**config.mk**
```make
export PLATFORM = ihp-sg13g2
export DESIGN_NAME = mul8_seq_sched
export DESIGN_NICKNAME = d
export VERILOG_FILES = /design/src/rtl/mul_sched_pkg.sv /design/src/rtl/mul8_seq_sched_core.sv /design/src/rtl/mul8_seq_sched.sv
export SDC_FILE = /design/constraint.sdc
export NUM_CORES = 1
export LEC_CHECK = 0
export ABC_AREA = 1
export BUFFER_PORTS_ARGS = -buffer_cell sg13g2_buf_2
export CAP_MARGIN = 10
export CORE_MARGIN = 18
export CORE_UTILIZATION = 45
export DETAILED_ROUTE_END_ITERATION = 10
export PLACE_DENSITY = 0.66
export SLEW_MARGIN = 20
export SYNTH_ARGS = -nofsm -noshare
export SYNTH_HDL_FRONTEND = slang
export SYNTH_SLANG_ARGS = --single-unit
```
**constraint.sdc**
```tcl
create_clock -name clk -period 3.22 [get_ports clk]
set_input_delay 0.644 -clock clk [delete_from_list [all_inputs] [get_ports clk]]
set_output_delay 0.644 -clock clk [all_outputs]
set_load 0.01 [all_outputs]
```
**src/rtl/mul_sched_pkg.sv**
```systemverilog
// Shared definitions for the sequential 8x8 multiplier scheduler.
//
// Contents:
//   state_e     - scheduler FSM states (IDLE, MUL, DONE)
//   STEP_LAST   - index of the last partial-product step
//   STEP_SHIFT  - left-shift applied to each step's 4x4 partial product
//   shift_pp()  - zero-extends a partial product to 16 bits and shifts it
package mul_sched_pkg;

  typedef enum logic [1:0] {
    IDLE = 2'd0,
    MUL  = 2'd1,
    DONE = 2'd2
  } state_e;

  localparam logic [1:0] STEP_LAST = 2'd3;

  // Steps run aL*bL, aL*bH, aH*bL, aH*bH; the cross terms share weight 2^4.
  localparam logic [3:0] STEP_SHIFT [4] = '{4'd0, 4'd4, 4'd4, 4'd8};

  // Zero-extend first so the shift cannot lose high bits of the product.
  function automatic logic [15:0] shift_pp(input logic [7:0] pp,
                                           input logic [1:0] step);
    return {8'b0, pp} << STEP_SHIFT[step];
  endfunction

endpackage

```
**src/rtl/mul8_seq_sched_core.sv**
```systemverilog
// 4x4 unsigned combinational multiplier core.
//
// Ports:
//   x  in  4  multiplicand nibble
//   y  in  4  multiplier nibble
//   o  out 8  unsigned product x*y
module mul8_seq_sched_core (
  input  logic [3:0] x,
  input  logic [3:0] y,
  output logic [7:0] o
);

  // The 8-bit result context keeps the full product width.
  assign o = x * y;

endmodule

```
**src/rtl/mul8_seq_sched.sv**
```systemverilog
// Round-robin scheduler that shares one 4x4 multiplier core among NREQ
// requesters. Each accepted request is an 8x8 unsigned multiply computed as
// four 4x4 partial products over four cycles, accumulated into a 16-bit sum
// and returned on a valid/ready response channel tagged with the requester.
//
// Ports:
//   clk        in   1        rising-edge clock
//   rst_n      in   1        asynchronous active-low reset
//   req_valid  in   NREQ     request pending, one bit per requester
//   req_ready  out  NREQ     one-hot grant (IDLE only)
//   req_a      in   NREQ*8   multiplicands, requester i at [8i+7:8i]
//   req_b      in   NREQ*8   multipliers, same packing
//   rsp_valid  out  1        result available (DONE)
//   rsp_ready  in   1        consumer accepts the result
//   rsp_prod   out  16       unsigned product a*b
//   rsp_id     out  IDW      requester index that issued the request
//   busy       out  1        high whenever the FSM is not IDLE
module mul8_seq_sched
  import mul_sched_pkg::*;
#(
  parameter int NREQ = 2,
  parameter int IDW  = $clog2(NREQ)
) (
  input  logic              clk,
  input  logic              rst_n,
  input  logic [NREQ-1:0]   req_valid,
  output logic [NREQ-1:0]   req_ready,
  input  logic [NREQ*8-1:0] req_a,
  input  logic [NREQ*8-1:0] req_b,
  output logic              rsp_valid,
  input  logic              rsp_ready,
  output logic [15:0]       rsp_prod,
  output logic [IDW-1:0]    rsp_id,
  output logic              busy
);

  // First set bit of valid, scanning upward from ptr and wrapping.
  function automatic logic [IDW-1:0] rr_pick(input logic [NREQ-1:0] valid,
                                             input logic [IDW-1:0]  ptr);
    logic [IDW-1:0] pick;
    logic           found;
    int             idx;
    pick  = '0;
    found = 1'b0;
    for (int i = 0; i < NREQ; i++) begin
      idx = (int'(ptr) + i) % NREQ;
      if (!found && valid[idx]) begin
        found = 1'b1;
        pick  = idx[IDW-1:0];
      end
    end
    return pick;
  endfunction

  state_e          state_q, state_d;
  logic [IDW-1:0]  rr_ptr_q, rr_ptr_d;
  logic [1:0]      step_q, step_d;
  logic [15:0]     acc_q, acc_d;
  logic [7:0]      a_q, a_d;
  logic [7:0]      b_q, b_d;
  logic [IDW-1:0]  id_q, id_d;
  logic [15:0]     prod_q, prod_d;

  logic [7:0]      a_arr [NREQ];
  logic [7:0]      b_arr [NREQ];
  logic [IDW-1:0]  grant_idx;
  logic [IDW-1:0]  grant_next;
  logic            any_valid;
  logic [3:0]      core_x;
  logic [3:0]      core_y;
  logic [7:0]      core_o;
  logic [15:0]     acc_sum;

  for (genvar gi = 0; gi < NREQ; gi++) begin : g_unpack
    assign a_arr[gi] = req_a[8*gi +: 8];
    assign b_arr[gi] = req_b[8*gi +: 8];
  end

  assign any_valid  = |req_valid;
  assign grant_idx  = rr_pick(req_valid, rr_ptr_q);
  assign grant_next = (grant_idx == IDW'(NREQ - 1)) ? '0 : grant_idx + 1'b1;

  // step[1] picks the a nibble and step[0] the b nibble, giving the
  // aL*bL, aL*bH, aH*bL, aH*bH order.
  assign core_x = step_q[1] ? a_q[7:4] : a_q[3:0];
  assign core_y = step_q[0] ? b_q[7:4] : b_q[3:0];

  mul8_seq_sched_core u_core (
    .x (core_x),
    .y (core_y),
    .o (core_o)
  );

  assign acc_sum = acc_q + shift_pp(core_o, step_q);

  always_comb begin
    state_d   = state_q;
    rr_ptr_d  = rr_ptr_q;
    step_d    = step_q;
    acc_d     = acc_q;
    a_d       = a_q;
    b_d       = b_q;
    id_d      = id_q;
    prod_d    = prod_q;
    req_ready = '0;

    case (state_q)
      IDLE: begin
        if (any_valid) begin
          req_ready[grant_idx] = 1'b1;
          a_d      = a_arr[grant_idx];
          b_d      = b_arr[grant_idx];
          id_d     = grant_idx;
          rr_ptr_d = grant_next;
          acc_d    = '0;
          step_d   = '0;
          state_d  = MUL;
        end
      end
      MUL: begin
        acc_d  = acc_sum;
        step_d = step_q + 2'd1;
        if (step_q == STEP_LAST) begin
          prod_d  = acc_sum;
          state_d = DONE;
        end
      end
      DONE: begin
        if (rsp_ready) begin
          state_d = IDLE;
        end
      end
      default: begin
        state_d = IDLE;
      end
    endcase
  end

  always_ff @(posedge clk or negedge rst_n) begin
    if (!rst_n) begin
      state_q  <= IDLE;
      rr_ptr_q <= '0;
      step_q   <= '0;
      acc_q    <= '0;
      a_q      <= '0;
      b_q      <= '0;
      id_q     <= '0;
      prod_q   <= '0;
    end else begin
      state_q  <= state_d;
      rr_ptr_q <= rr_ptr_d;
      step_q   <= step_d;
      acc_q    <= acc_d;
      a_q      <= a_d;
      b_q      <= b_d;
      id_q     <= id_d;
      prod_q   <= prod_d;
    end
  end

  assign rsp_valid = (state_q == DONE);
  assign busy      = (state_q != IDLE);
  assign rsp_prod  = prod_q;
  assign rsp_id    = id_q;

endmodule

```
After elaboration in Yosys (flattened, before gate mapping)

Cells that the tools add are included.

Memories: 0
Latch bits: 0
Bits in writable memories: 0
Output and inout bits: 21
Register bits: 54
Bits in read-only memories: 0
Word-level logic and storage cells: 72

Equal/unequal tests: 6
$lt $le $gt $ge: 6
Shift-type cells: 1
Bitwise gates (word level): 3
Reduce and logical (&&, ||, !) cells: 11
Divide/modulo/power cells: 0
$add $sub $neg: 4
Multiply operators: 1
Mux-type cells: 32

Operators by type and width:

| cell                                                                          | count |
|---|---|
| 8-bit 2-to-1 mux                                                              | 6 |
| 16-bit one-hot mux with 2 select lines                                        | 1 |
| 16-bit adder                                                                  | 1 |
| 16-bit 2-to-1 mux                                                             | 1 |
| 4-bit 2-to-1 mux                                                              | 4 |
| 8-bit by 4-bit << shifter with 16-bit output                                  | 1 |
| 2-bit 2-to-1 mux                                                              | 6 |
| 1-bit 2-to-1 mux                                                              | 10 |
| 4-bit binary-select mux with 2-bit select                                     | 1 |
| 4-bit by 4-bit multiplier with 8-bit output                                   | 1 |
| 2-bit one-hot mux with 3 select lines                                         | 1 |
| 2-bit AND reduction                                                           | 3 |
| 2-bit equality test (second input constant)                                   | 2 |
| 1-bit by 2-bit less-than comparator with 1-bit output (second input constant) | 2 |
| 2-bit inequality test (second input constant)                                 | 2 |
| 2-bit one-hot mux with 2 select lines                                         | 1 |
| 2-bit nonzero test                                                            | 2 |
| 3-bit >= comparator (second input constant)                                   | 1 |
| 2-bit by 3-bit less-than comparator with 1-bit output (second input constant) | 1 |
| 2-bit NOT with 3-bit output                                                   | 1 |
| 3-bit AND reduction                                                           | 1 |
| 1-bit adder (second input constant)                                           | 2 |
| 2-bit by 1-bit adder with 2-bit output (second input constant)                | 1 |
| 2-bit by 1-bit equality test with 1-bit output (second input constant)        | 1 |
| 10 further kinds                                                              | 11 |

Logic depth before layout (Yosys ltp)

Gate-level depths: netlist of run 1.

Word-level depth: 13
Gate-level depth with buffers: 35

By module

Synthesis of run 1 repeated with hierarchy kept, for this count alone.

Cell total of the unflattened synthesis: 451
Area, all modules: 6159.5 µm²

By module, submodules not included:

| module              | instances | area each (µm²) | cells an instance | sequential area each (µm²) |
|---|---|---|---|---|
| mul8_seq_sched      | 1         | 5366.6          | 366               | 2645.4 |
| mul8_seq_sched_core | 1         | 792.9           | 85                | 0.0 |

Worst setup path after synthesis of run 1

Ideal clock, no wire load.

Kind: register to register
From: register step_q[0]
To: register prod_q[14], in the netlist rsp_prod[14]
Slack: 0.730 ns
Arrival: 2.373 ns
Period minus slack after synthesis: 2.490 ns
Setup time: 0.117 ns
Stages on the path, launching flop included: 30
Cell sequence: dfrbpq_1 > buf_16 > inv_8 > nand2_2 > nand2_2 > nor2_2 > xor2_1 > xnor2_1 > xnor2_1 > xor2_1 > inv_1 > nand2_1 > nand3_1 > nand2_1 > nor2b_1 > o21ai_1 > a21oi_2 > o21ai_1 > nand2_2 > nand3_1 > nand3_1 > nand2_1 > nand2_2 > nand2_2 > nand3_1 > nand2_2 > nand2_1 > nand2_1 > nand3_1 > nand2_1

Cells in the longest elaborated chain, start to end: 6
Elaborated cells on any way between the ends: 10
Those cells by class: 1 x add/sub; 1 x mul; 1 x eq/ne; 1 x shift; 4 x mux; 1 x bitwise; 1 x reduce/logical

RTL lines:

| item                                                                 | line                  | text |
|---|---|---|
| start: declaration                                                   | mul8_seq_sched.sv:57  | `logic [1:0] step_q, step_d;` |
| start signal: assignment                                             | mul8_seq_sched.sv:152 | `step_q <= step_d;` |
| parallel branches: the longest is 6 deep, another holds 16-bit adder | -                     |  |
| end signal: assignment                                               | mul8_seq_sched.sv:157 | `prod_q <= prod_d;` |
| end: declaration                                                     | mul8_seq_sched.sv:62  | `logic [15:0] prod_q, prod_d;` |

Several ways; the timed one is not identified. The select of a mux whose other input is x is not followed.
A chain may end at the register's enable or synchronous reset.

Worst setup path in the final report of run 1

From: register step_q[1]
To: register prod_q[14], in the netlist rsp_prod[14]

Cells in the longest elaborated chain, start to end: 6
Elaborated cells on any way between the ends: 10
Those cells by class: 1 x add/sub; 1 x mul; 1 x eq/ne; 1 x shift; 4 x mux; 1 x bitwise; 1 x reduce/logical

RTL lines:

| item |
|---|
| parallel branches: the longest is 6 deep, another holds 16-bit adder |

Several ways; the timed one is not identified. The select of a mux whose other input is x is not followed.

==> impl_metrics.toml, run 1 <==
[sta]
setup_viol_count_final = 0
unrepaired_setup_endpoints_after_global_routing = "no"
totalNegativeSetupSlack_ns = 0
timing.final.hold_violations = 0
fanout_violations = 0
worst_hold_slack_ns = 0.290
worst-slew-pin-transition_ns = 0.349
min_period_ns = 2.88
final_cycle_utilization_of_the_critical_path_pct = 89.4
max_slew_margin_pct = 86.1
fmax_ghz = 0.347
fin_skew_ns = 0.0162
finalMaxSlewViolations = 0

[synth]
synth.yosys.seq_area_share_pct = 41.4
postSynthNetCount = 533
synth.ff_latch_count = 54
dominantRegCellSynth = "sg13g2_dfrbpq_1"
post_synth_most_frequent_cells = "143 x sg13g2_nand2_1, 54 x sg13g2_dfrbpq_1, 52 x sg13g2_inv_1, 50 x sg13g2_o21ai_1, 40 x sg13g2_nand3_1"
cell_types_occupying_the_most_area_after_synthesis = "sg13g2_dfrbpq_1 41%, sg13g2_nand2_1 16%, sg13g2_o21ai_1 7.1%"
cells_after_synth = 496
yosys_warnings = 1
synthDominantAreaCellType = "sg13g2_dfrbpq_1"
synth.top_cell.area_share_pct = 41.4
postSynthAreaPerCell_um2 = 12.9
yosysUniqueCellTypes = 27
most_frequently_used_cell_type_in_the_post_synthesis_netlist = "sg13g2_nand2_1"
mappedNetlistArea_um2 = 6400

[worst_setup_path]
rr_worst_depth = 25
worstPathArrival_ns = 3.00
crit_path_top_delay_cell = "sg13g2_dfrbpq_2"
destination_of_the_worst_register_to_register_timing_path = "rsp_prod[14]$_DFFE_PN0P_"
largest_fanout_on_the_critical_path = 8
worst-path-buf-inv = 0
crit_path_frequent_cell = "sg13g2_nand2_1"
kind_of_start_point_of_the_critical_path = "flip-flop"
worstSetupEndpointType = "flip-flop"
crit_family = "simple AND/OR/NAND/NOR gates"
setup.reg_to_reg.worst_slack_ns = 0.34
crit_path_max_incr_delay_ns = 0.25
timing.rr.start = "step_q[1]$_DFFE_PN0P_"
classification_of_the_worst_setup_path = "flip-flop to flip-flop"
timing.critical_path.required_ns = 3.34

[final_layout]
share_of_cells_above_drive_strength_1_pct = 17.6
insertedDiodeCount = 0
final_nets = 615
fillerInstances = 883
area_growth_syn_to_layout_pct = 11.1
fin_util_pct = 51.1

[grt]
largest_net_degree_at_the_start_of_global_routing = 9
number_of_global_route_vias_before_repair = 3317
antenna_found_initial = 0
grtUsageTotal_pct = 6.91
global_route.overflow_total = 0
grt_pass1_wl_um = 19300

[placement]
globalplace.congestion = 0.513
port-buffer-count = 57
place.detailed.hpwl_um = 9800

[min_path]
hp-class = "flip-flop to flip-flop"
hold_depth = 2
min_delay_startpoint = "rsp_prod[3]$_DFFE_PN0P_"
hold_worst_path_end = "rsp_prod[3]$_DFFE_PN0P_"

[route]
vias_per_cell = 5.65
dr.first_iter.drc_count = 210
drc_errors = 0
drt-total-wl_um = 11900
final_antenna_net_count = 0
total_number_of_vias = 3263
drt_first_pass_iters = 6
routed_wire_length_per_instance_um = 20.6

[clock_network]
cts.reportedPaths.clkPinSlew_ns = 0.05
clkLatencyLatePin_ns = 0.25
clk_root_buffer_cell = "sg13g2_buf_4"
clock_tree_from_tritoncts = "done"
cts_num_sinks = 54
cts.htree.levels = 3
cts_made_buffers = 9
clock_tree.buffer_depth = 2
cts_hold_buf = 0

[run_status]
run_status = "completed"

[die]
row_count = 31
nWellTaps = 0
die_y_um = 155
dieArea_um2 = 24100
start_util_pct = 46.0
top_level_ports = 58
chipWidth_um = 155
core-area_um2 = 13900

[flow_run]
cap_viol_max_count = 0
[worst reg2reg max path, stage by stage (launching register included)]
cell and delay, ns:
sg13g2_dfrbpq_2 0.25, sg13g2_o21ai_1 0.20, sg13g2_nand2_1 0.14, sg13g2_xor2_1 0.14, sg13g2_xnor2_1 0.13, sg13g2_xnor2_1 0.13, sg13g2_xor2_1 0.19, sg13g2_nor2_2 0.09
sg13g2_o21ai_1 0.13, sg13g2_nand2_1 0.07, sg13g2_nand2_1 0.07, sg13g2_nand2_1 0.12, sg13g2_a21o_1 0.16, sg13g2_xnor2_1 0.14, sg13g2_nand2_2 0.08, sg13g2_nand3_1 0.06
sg13g2_nand3_1 0.12, sg13g2_nand2_1 0.07, sg13g2_nand2_2 0.06, sg13g2_nand2_2 0.04, sg13g2_nand3_1 0.11, sg13g2_nand2_2 0.05, sg13g2_nand2_1 0.05, sg13g2_nand2_1 0.05
sg13g2_nand3_1 0.08, sg13g2_nand2_1 0.05
[through the flow]
step           setup slack [ns]  instance area, um^2  cells
5_1_grt                 0.00400                 7110    578
2_1_floorplan             0.730                 6400    496
3_5_place_dp              0.312                 6950    565
3_3_place_gp              0.400                 6950    565
6_report                  0.342                 7110    578
4_1_cts                   0.283                 7090    576
[per-layer routing]
metal | GRT usage [%] | up-vias | wire length [um]
Metal1 | - | 1777 | -
Metal2 | 17.0 | 1422 | 6140
Metal3 | 11.3 | 64 | 5470
Metal4 | 0 | 0 | 325
Metal5 | 0 | - | 0
[cell type report]
class / count / area (um^2) / share of cell area (%)
Multi-Input combinational cell: 371 / 3250 / 45.8
Timing Repair Buffer: 84 / 713 / 10.0
Inverter: 58 / 348 / 4.90
Clock inverter: 2 / 10.9 / 0.153
Clock buffer: 9 / 131 / 1.84
Sequential cell: 54 / 2650 / 37.3
[cells in the final DEF (no fill, tap or decap), drive strengths merged, types with 5 or more instances in the layout]
| cell | count |
|---|---|
| nor2b | 13 |
| a21o | 8 |
| xor2 | 5 |
| xnor2 | 12 |
| nand3 | 40 |
| nor2 | 39 |
| a21oi | 19 |
| buf | 93 |
| inv | 60 |
| o21ai | 50 |
| nand2 | 160 |
| nand2b | 10 |
| dfrbpq | 54 |
| a22oi | 5 |
[state kept, by name, summed over array words and instances, names as in the netlist]
name      flops
a_q           8
acc_q        16
b_q           8
rr_ptr_q      1
rsp_id        1
rsp_prod     16
state_q       2
step_q        2
[worst max-delay path by stage]
stage | start | endpoint | slack, ns | cells after the start
global placement | step_q[1]$_DFFE_PN0P_ | rsp_prod[14]$_DFFE_PN0P_ | 0.40 | 27
floorplan | step_q[0]$_DFFE_PN0P_ | rsp_prod[14]$_DFFE_PN0P_ | 0.73 | 29
detailed placement | step_q[1]$_DFFE_PN0P_ | rsp_prod[14]$_DFFE_PN0P_ | 0.31 | 27
CTS | step_q[1]$_DFFE_PN0P_ | rsp_prod[14]$_DFFE_PN0P_ | 0.28 | 27
finish | step_q[1]$_DFFE_PN0P_ | rsp_prod[14]$_DFFE_PN0P_ | 0.34 | 25
global route | step_q[0]$_DFFE_PN0P_ | rsp_prod[14]$_DFFE_PN0P_ | 0.004 | 29
[timing repair]
item                       4_1_cts  5_1_grt
setup endpoints to repair        0        5
setup buffers                    0        2
gates resized for setup          0        2
[cells by family (layout without fill, tap and decap cells)]
| family | Yosys count | in the layout | share of synthesized area [%] |
|---|---|---|---|
| simple gates | 272 | 272 | 34.4 |
| compound gates | 82 | 82 | 12.6 |
| buf+inv | 71 | 153 | 7.80 |
| flops | 54 | 54 | 41.4 |
| xor+xnor | 17 | 17 | 3.86 |
Power of run 1 is not shown: default switching activity piles up to over one toggle a cycle in this logic, so the estimate is an artifact.
==> run 2: changes to the inputs <==
Settings changed: CORE_UTILIZATION 45 to 58, PLACE_DENSITY 0.66 to 0.82.
==> impl_metrics.toml, run 2 (synthesized netlist as in run 1, its figures left out) <==
[route]
drt_first_pass_iters = 4
final_antenna_net_count = 0
vias_per_cell = 5.76
total_number_of_vias = 3352
dr.first_iter.drc_count = 187
drt-total-wl_um = 12000
drc_errors = 0
routed_wire_length_per_instance_um = 20.6

[die]
top_level_ports = 58
chipWidth_um = 141
nWellTaps = 0
core-area_um2 = 10700
dieArea_um2 = 19900
die_y_um = 141
start_util_pct = 59.9
row_count = 27

[placement]
place_area_um2 = 6950
globalplace.congestion = 0.529
dp_worst_setup_slack_ns = 0.211
place.detailed.hpwl_um = 9750
port-buffer-count = 57

[min_path]
min_delay_startpoint = "rsp_prod[1]$_DFFE_PN0P_"
hp-class = "flip-flop to flip-flop"
hold_depth = 2
hold_worst_path_end = "rsp_prod[1]$_DFFE_PN0P_"

[worst_setup_path]
destination_of_the_worst_register_to_register_timing_path = "rsp_prod[14]$_DFFE_PN0P_"
kind_of_start_point_of_the_critical_path = "flip-flop"
crit_family = "simple AND/OR/NAND/NOR gates"
crit_path_top_delay_cell = "sg13g2_dfrbpq_2"
worstSetupEndpointType = "flip-flop"
largest_fanout_on_the_critical_path = 6
crit_path_max_incr_delay_ns = 0.25
timing.critical_path.required_ns = 3.34
worst-path-buf-inv = 4
setup.reg_to_reg.worst_slack_ns = 0.26
timing.rr.start = "step_q[0]$_DFFE_PN0P_"
rr_worst_depth = 30
classification_of_the_worst_setup_path = "flip-flop to flip-flop"
worstPathArrival_ns = 3.08

[sta]
setup_viol_count_final = 0
timing.final.hold_violations = 0
final_cycle_utilization_of_the_critical_path_pct = 91.8
fanout_violations = 0
fmax_ghz = 0.338
worst-slew-pin-transition_ns = 0.280
timing.final.ws_setup_ns = 0.264
finalMaxSlewViolations = 0
totalNegativeSetupSlack_ns = 0
min_period_ns = 2.96
fin_skew_ns = 0.00824
max_slew_margin_pct = 88.8

[final_layout]
share_of_cells_above_drive_strength_1_pct = 17.9
area_growth_syn_to_layout_pct = 11.6
final_nets = 619
fin_util_pct = 66.8
layout_common_cells = "143 x sg13g2_nand2_1, 59 x sg13g2_buf_2, 54 x sg13g2_inv_1"
insertedDiodeCount = 0
final_common_cell = "sg13g2_nand2_1"
post_layout_inst_area_um2 = 7140

[clock_network]
cts.reportedPaths.clkPinSlew_ns = 0.05
clock_tree.buffer_depth = 2
cts_num_sinks = 54
cts.htree.levels = 3
clkLatencyLatePin_ns = 0.24
clk_root_buffer_cell = "sg13g2_buf_4"
clock_tree_from_tritoncts = "done"
cts_hold_buf = 0
cts_made_buffers = 9

[grt]
largest_net_degree_at_the_start_of_global_routing = 9
global_route.overflow_total = 0
grtUsageTotal_pct = 8.51
grt_pass1_wl_um = 19700
antenna_found_initial = 0
number_of_global_route_vias_before_repair = 3356

[flow_run]
cap_viol_max_count = 0

[run_status]
run_status = "completed"
run 2: cell types whose count changed in the layout (fill, tap and decap cells not counted):
cell | previous run | this run
sg13g2_buf_1 | 27 | 29
sg13g2_buf_2 | 57 | 59
run 2: worst register-to-register path: cells and delay by family (launching register included):
family,cells,stage delay (ns)
flip-flops,1,0.25
AND/OR/NAND/NOR,20,1.58
AO/OA/AOI/OAI,6,0.71
buffers and inverters,4,0.30
run 2: how the worst max path moves through the flow:
| stage | startpoint | endpoint | slack, ns | cells after the start |
|---|---|---|---|---|
| 2_1_floorplan | step_q[0]$_DFFE_PN0P_ | rsp_prod[14]$_DFFE_PN0P_ | 0.73 | 29 |
| 3_3_place_gp | step_q[0]$_DFFE_PN0P_ | rsp_prod[14]$_DFFE_PN0P_ | 0.38 | 30 |
| 3_5_place_dp | step_q[0]$_DFFE_PN0P_ | acc_q[14]$_DFFE_PN0P_ | 0.21 | 29 |
| 4_1_cts | step_q[0]$_DFFE_PN0P_ | rsp_prod[14]$_DFFE_PN0P_ | 0.19 | 30 |
| 5_1_grt | step_q[0]$_DFFE_PN0P_ | rsp_prod[15]$_DFFE_PN0P_ | -0.03 | 30 |
| 6_report | step_q[0]$_DFFE_PN0P_ | rsp_prod[14]$_DFFE_PN0P_ | 0.26 | 30 |
run 2: routing by layer:
layer / vias up / global-route usage, % / wire, um
Metal5: - / 0 / 33
Metal4: 4 / 0.0236 / 535
Metal3: 96 / 13.4 / 5250
Metal2: 1466 / 21.6 / 6150
Metal1: 1786 / - / -
run 2: layout make-up:
| type | count | area, um^2 |
|---|---|---|
| inverter | 58 | 348 |
| multi-input combinational | 371 | 3250 |
| sequential | 54 | 2650 |
| clock inverter | 2 | 10.9 |
| clock buffer | 9 | 131 |
| timing repair buffer | 88 | 746 |
| fill | 561 | 3540 |
run 2: repair_timing:
| item | 4_1_cts | 5_1_grt |
|---|---|---|
| resized for setup | 0 | 3 |
| setup endpoints to repair | 0 | 7 |
| setup buffers | 0 | 6 |
run 2: stage by stage:
step           cells  hold slack (ns)
4_1_cts          576            0.296
6_report         582            0.295
2_1_floorplan    496            0.271
3_3_place_gp     565            0.278
3_5_place_dp     565            0.281
5_1_grt          582            0.312
Power of run 2 is left out for the same reason.
==> run 3: changes to the inputs <==
Settings changed: PLACE_DENSITY 0.82 to 0.81.
==> impl_metrics.toml, run 3 (synthesized netlist as in run 1, its figures left out) <==
[min_path]
hp-class = "flip-flop to flip-flop"
hold_depth = 2
hold_worst_path_end = "rsp_prod[0]$_DFFE_PN0P_"
min_delay_startpoint = "rsp_prod[0]$_DFFE_PN0P_"

[final_layout]
insertedDiodeCount = 0
fillerInstances = 558
share_of_cells_above_drive_strength_1_pct = 18.3
final_nets = 627
area_growth_syn_to_layout_pct = 12.7
area.sequential_um2 = 2650
post_layout_inst_area_um2 = 7210
final_common_cell = "sg13g2_nand2_1"
multi_input_area_um2 = 3270
fin_util_pct = 67.5
layout_common_cells = "140 x sg13g2_nand2_1, 59 x sg13g2_buf_2, 54 x sg13g2_inv_1"

[grt]
grt_pass1_wl_um = 19200
global_route.overflow_total = 0
antenna_found_initial = 0
grtUsageTotal_pct = 8.31
number_of_global_route_vias_before_repair = 3407
largest_net_degree_at_the_start_of_global_routing = 9

[sta]
timing.final.hold_violations = 0
finalMaxSlewViolations = 0
setup_viol_count_final = 0
fmax_ghz = 0.339
max_slew_margin_pct = 89.1
timing.final.ws_setup_ns = 0.270
fin_skew_ns = 0.0100
min_period_ns = 2.95
final_cycle_utilization_of_the_critical_path_pct = 91.6
fanout_violations = 0
worst-slew-pin-transition_ns = 0.273

[die]
core-area_um2 = 10700
row_count = 27
chipWidth_um = 141
top_level_ports = 58
dieArea_um2 = 19900
start_util_pct = 59.9
nWellTaps = 0
die_y_um = 141

[placement]
place.detailed.hpwl_um = 9500
place_area_um2 = 6950
globalplace.congestion = 0.517
dp_worst_setup_slack_ns = 0.271
port-buffer-count = 57

[worst_setup_path]
timing.rr.start = "step_q[0]$_DFFE_PN0P_"
largest_fanout_on_the_critical_path = 7
kind_of_start_point_of_the_critical_path = "flip-flop"
rr_worst_depth = 30
crit_path_top_delay_cell = "sg13g2_dfrbpq_2"
crit_path_max_incr_delay_ns = 0.26
setup.reg_to_reg.worst_slack_ns = 0.27
timing.critical_path.required_ns = 3.34
worstPathArrival_ns = 3.07
destination_of_the_worst_register_to_register_timing_path = "rsp_prod[14]$_DFFE_PN0P_"
worstSetupEndpointType = "flip-flop"
crit_path_frequent_cell = "sg13g2_nand3_1"
classification_of_the_worst_setup_path = "flip-flop to flip-flop"

[route]
drt-total-wl_um = 11900
total_number_of_vias = 3421
drt_first_pass_iters = 4
drc_errors = 0
routed_wire_length_per_instance_um = 20.2
final_antenna_net_count = 0
dr.first_iter.drc_count = 185
vias_per_cell = 5.80

[run_status]
run_status = "completed"

[clock_network]
cts_num_sinks = 54
clk_root_buffer_cell = "sg13g2_buf_4"
cts_made_buffers = 9
clock_tree.buffer_depth = 2
cts.reportedPaths.clkPinSlew_ns = 0.06
cts_hold_buf = 0
cts.htree.levels = 3
clkLatencyLatePin_ns = 0.23
clock_tree_from_tritoncts = "done"

[flow_run]
cap_viol_max_count = 0
[run 3: worst max path at each step]
stage	depth (start not counted)	slack, ns	startpoint	endpoint
after floorplan	29	0.73	step_q[0]$_DFFE_PN0P_	rsp_prod[14]$_DFFE_PN0P_
after detailed placement	28	0.27	step_q[1]$_DFFE_PN0P_	rsp_prod[14]$_DFFE_PN0P_
after CTS	28	0.25	step_q[1]$_DFFE_PN0P_	rsp_prod[14]$_DFFE_PN0P_
after global placement	25	0.43	step_q[1]$_DFFE_PN0P_	rsp_prod[14]$_DFFE_PN0P_
final	30	0.27	step_q[0]$_DFFE_PN0P_	rsp_prod[14]$_DFFE_PN0P_
after global routing	34	-0.04	step_q[0]$_DFFE_PN0P_	acc_q[14]$_DFFE_PN0P_
[run 3: through the flow]
step | setup TNS, ns | cells | hold WS [ns]
final | 0 | 590 | 0.294
after detailed placement | 0 | 566 | 0.281
after floorplan | 0 | 496 | 0.271
after global placement | 0 | 566 | 0.279
after global routing | -0.0700 | 590 | 0.306
after CTS | 0 | 577 | 0.296
[run 3: cell type report]
cell class / instances / area share, %
Multi-Input combinational cell: 371 / 45.3
Clock buffer: 9 / 1.81
Timing Repair Buffer: 96 / 11.1
Clock inverter: 2 / 0.151
Inverter: 58 / 4.83
Sequential cell: 54 / 36.7
[run 3: critical path, delay by kind of cell (launching register included)]
kind / cells / cell delay [ns]
AND/OR/NAND/NOR: 24 / 1.83
AO/OA/AOI/OAI: 4 / 0.55
flip-flops: 1 / 0.26
buffers and inverters: 2 / 0.16
[run 3: routing by layer]
metal	GRT usage, %	vias to the layer above	routed length (um)
Metal2	20.1	1548	6110
Metal3	13.8	68	5410
Metal4	0.0707	2	364
Metal1	-	1803	-
Metal5	0	-	24
[run 3: timing repair]
action / 4_1_cts / 5_1_grt
gates resized for setup: 0 / 7
setup buffers: 0 / 13
endpoints found under the setup margin: 0 / 9
Power of run 3 is left out for the same reason.
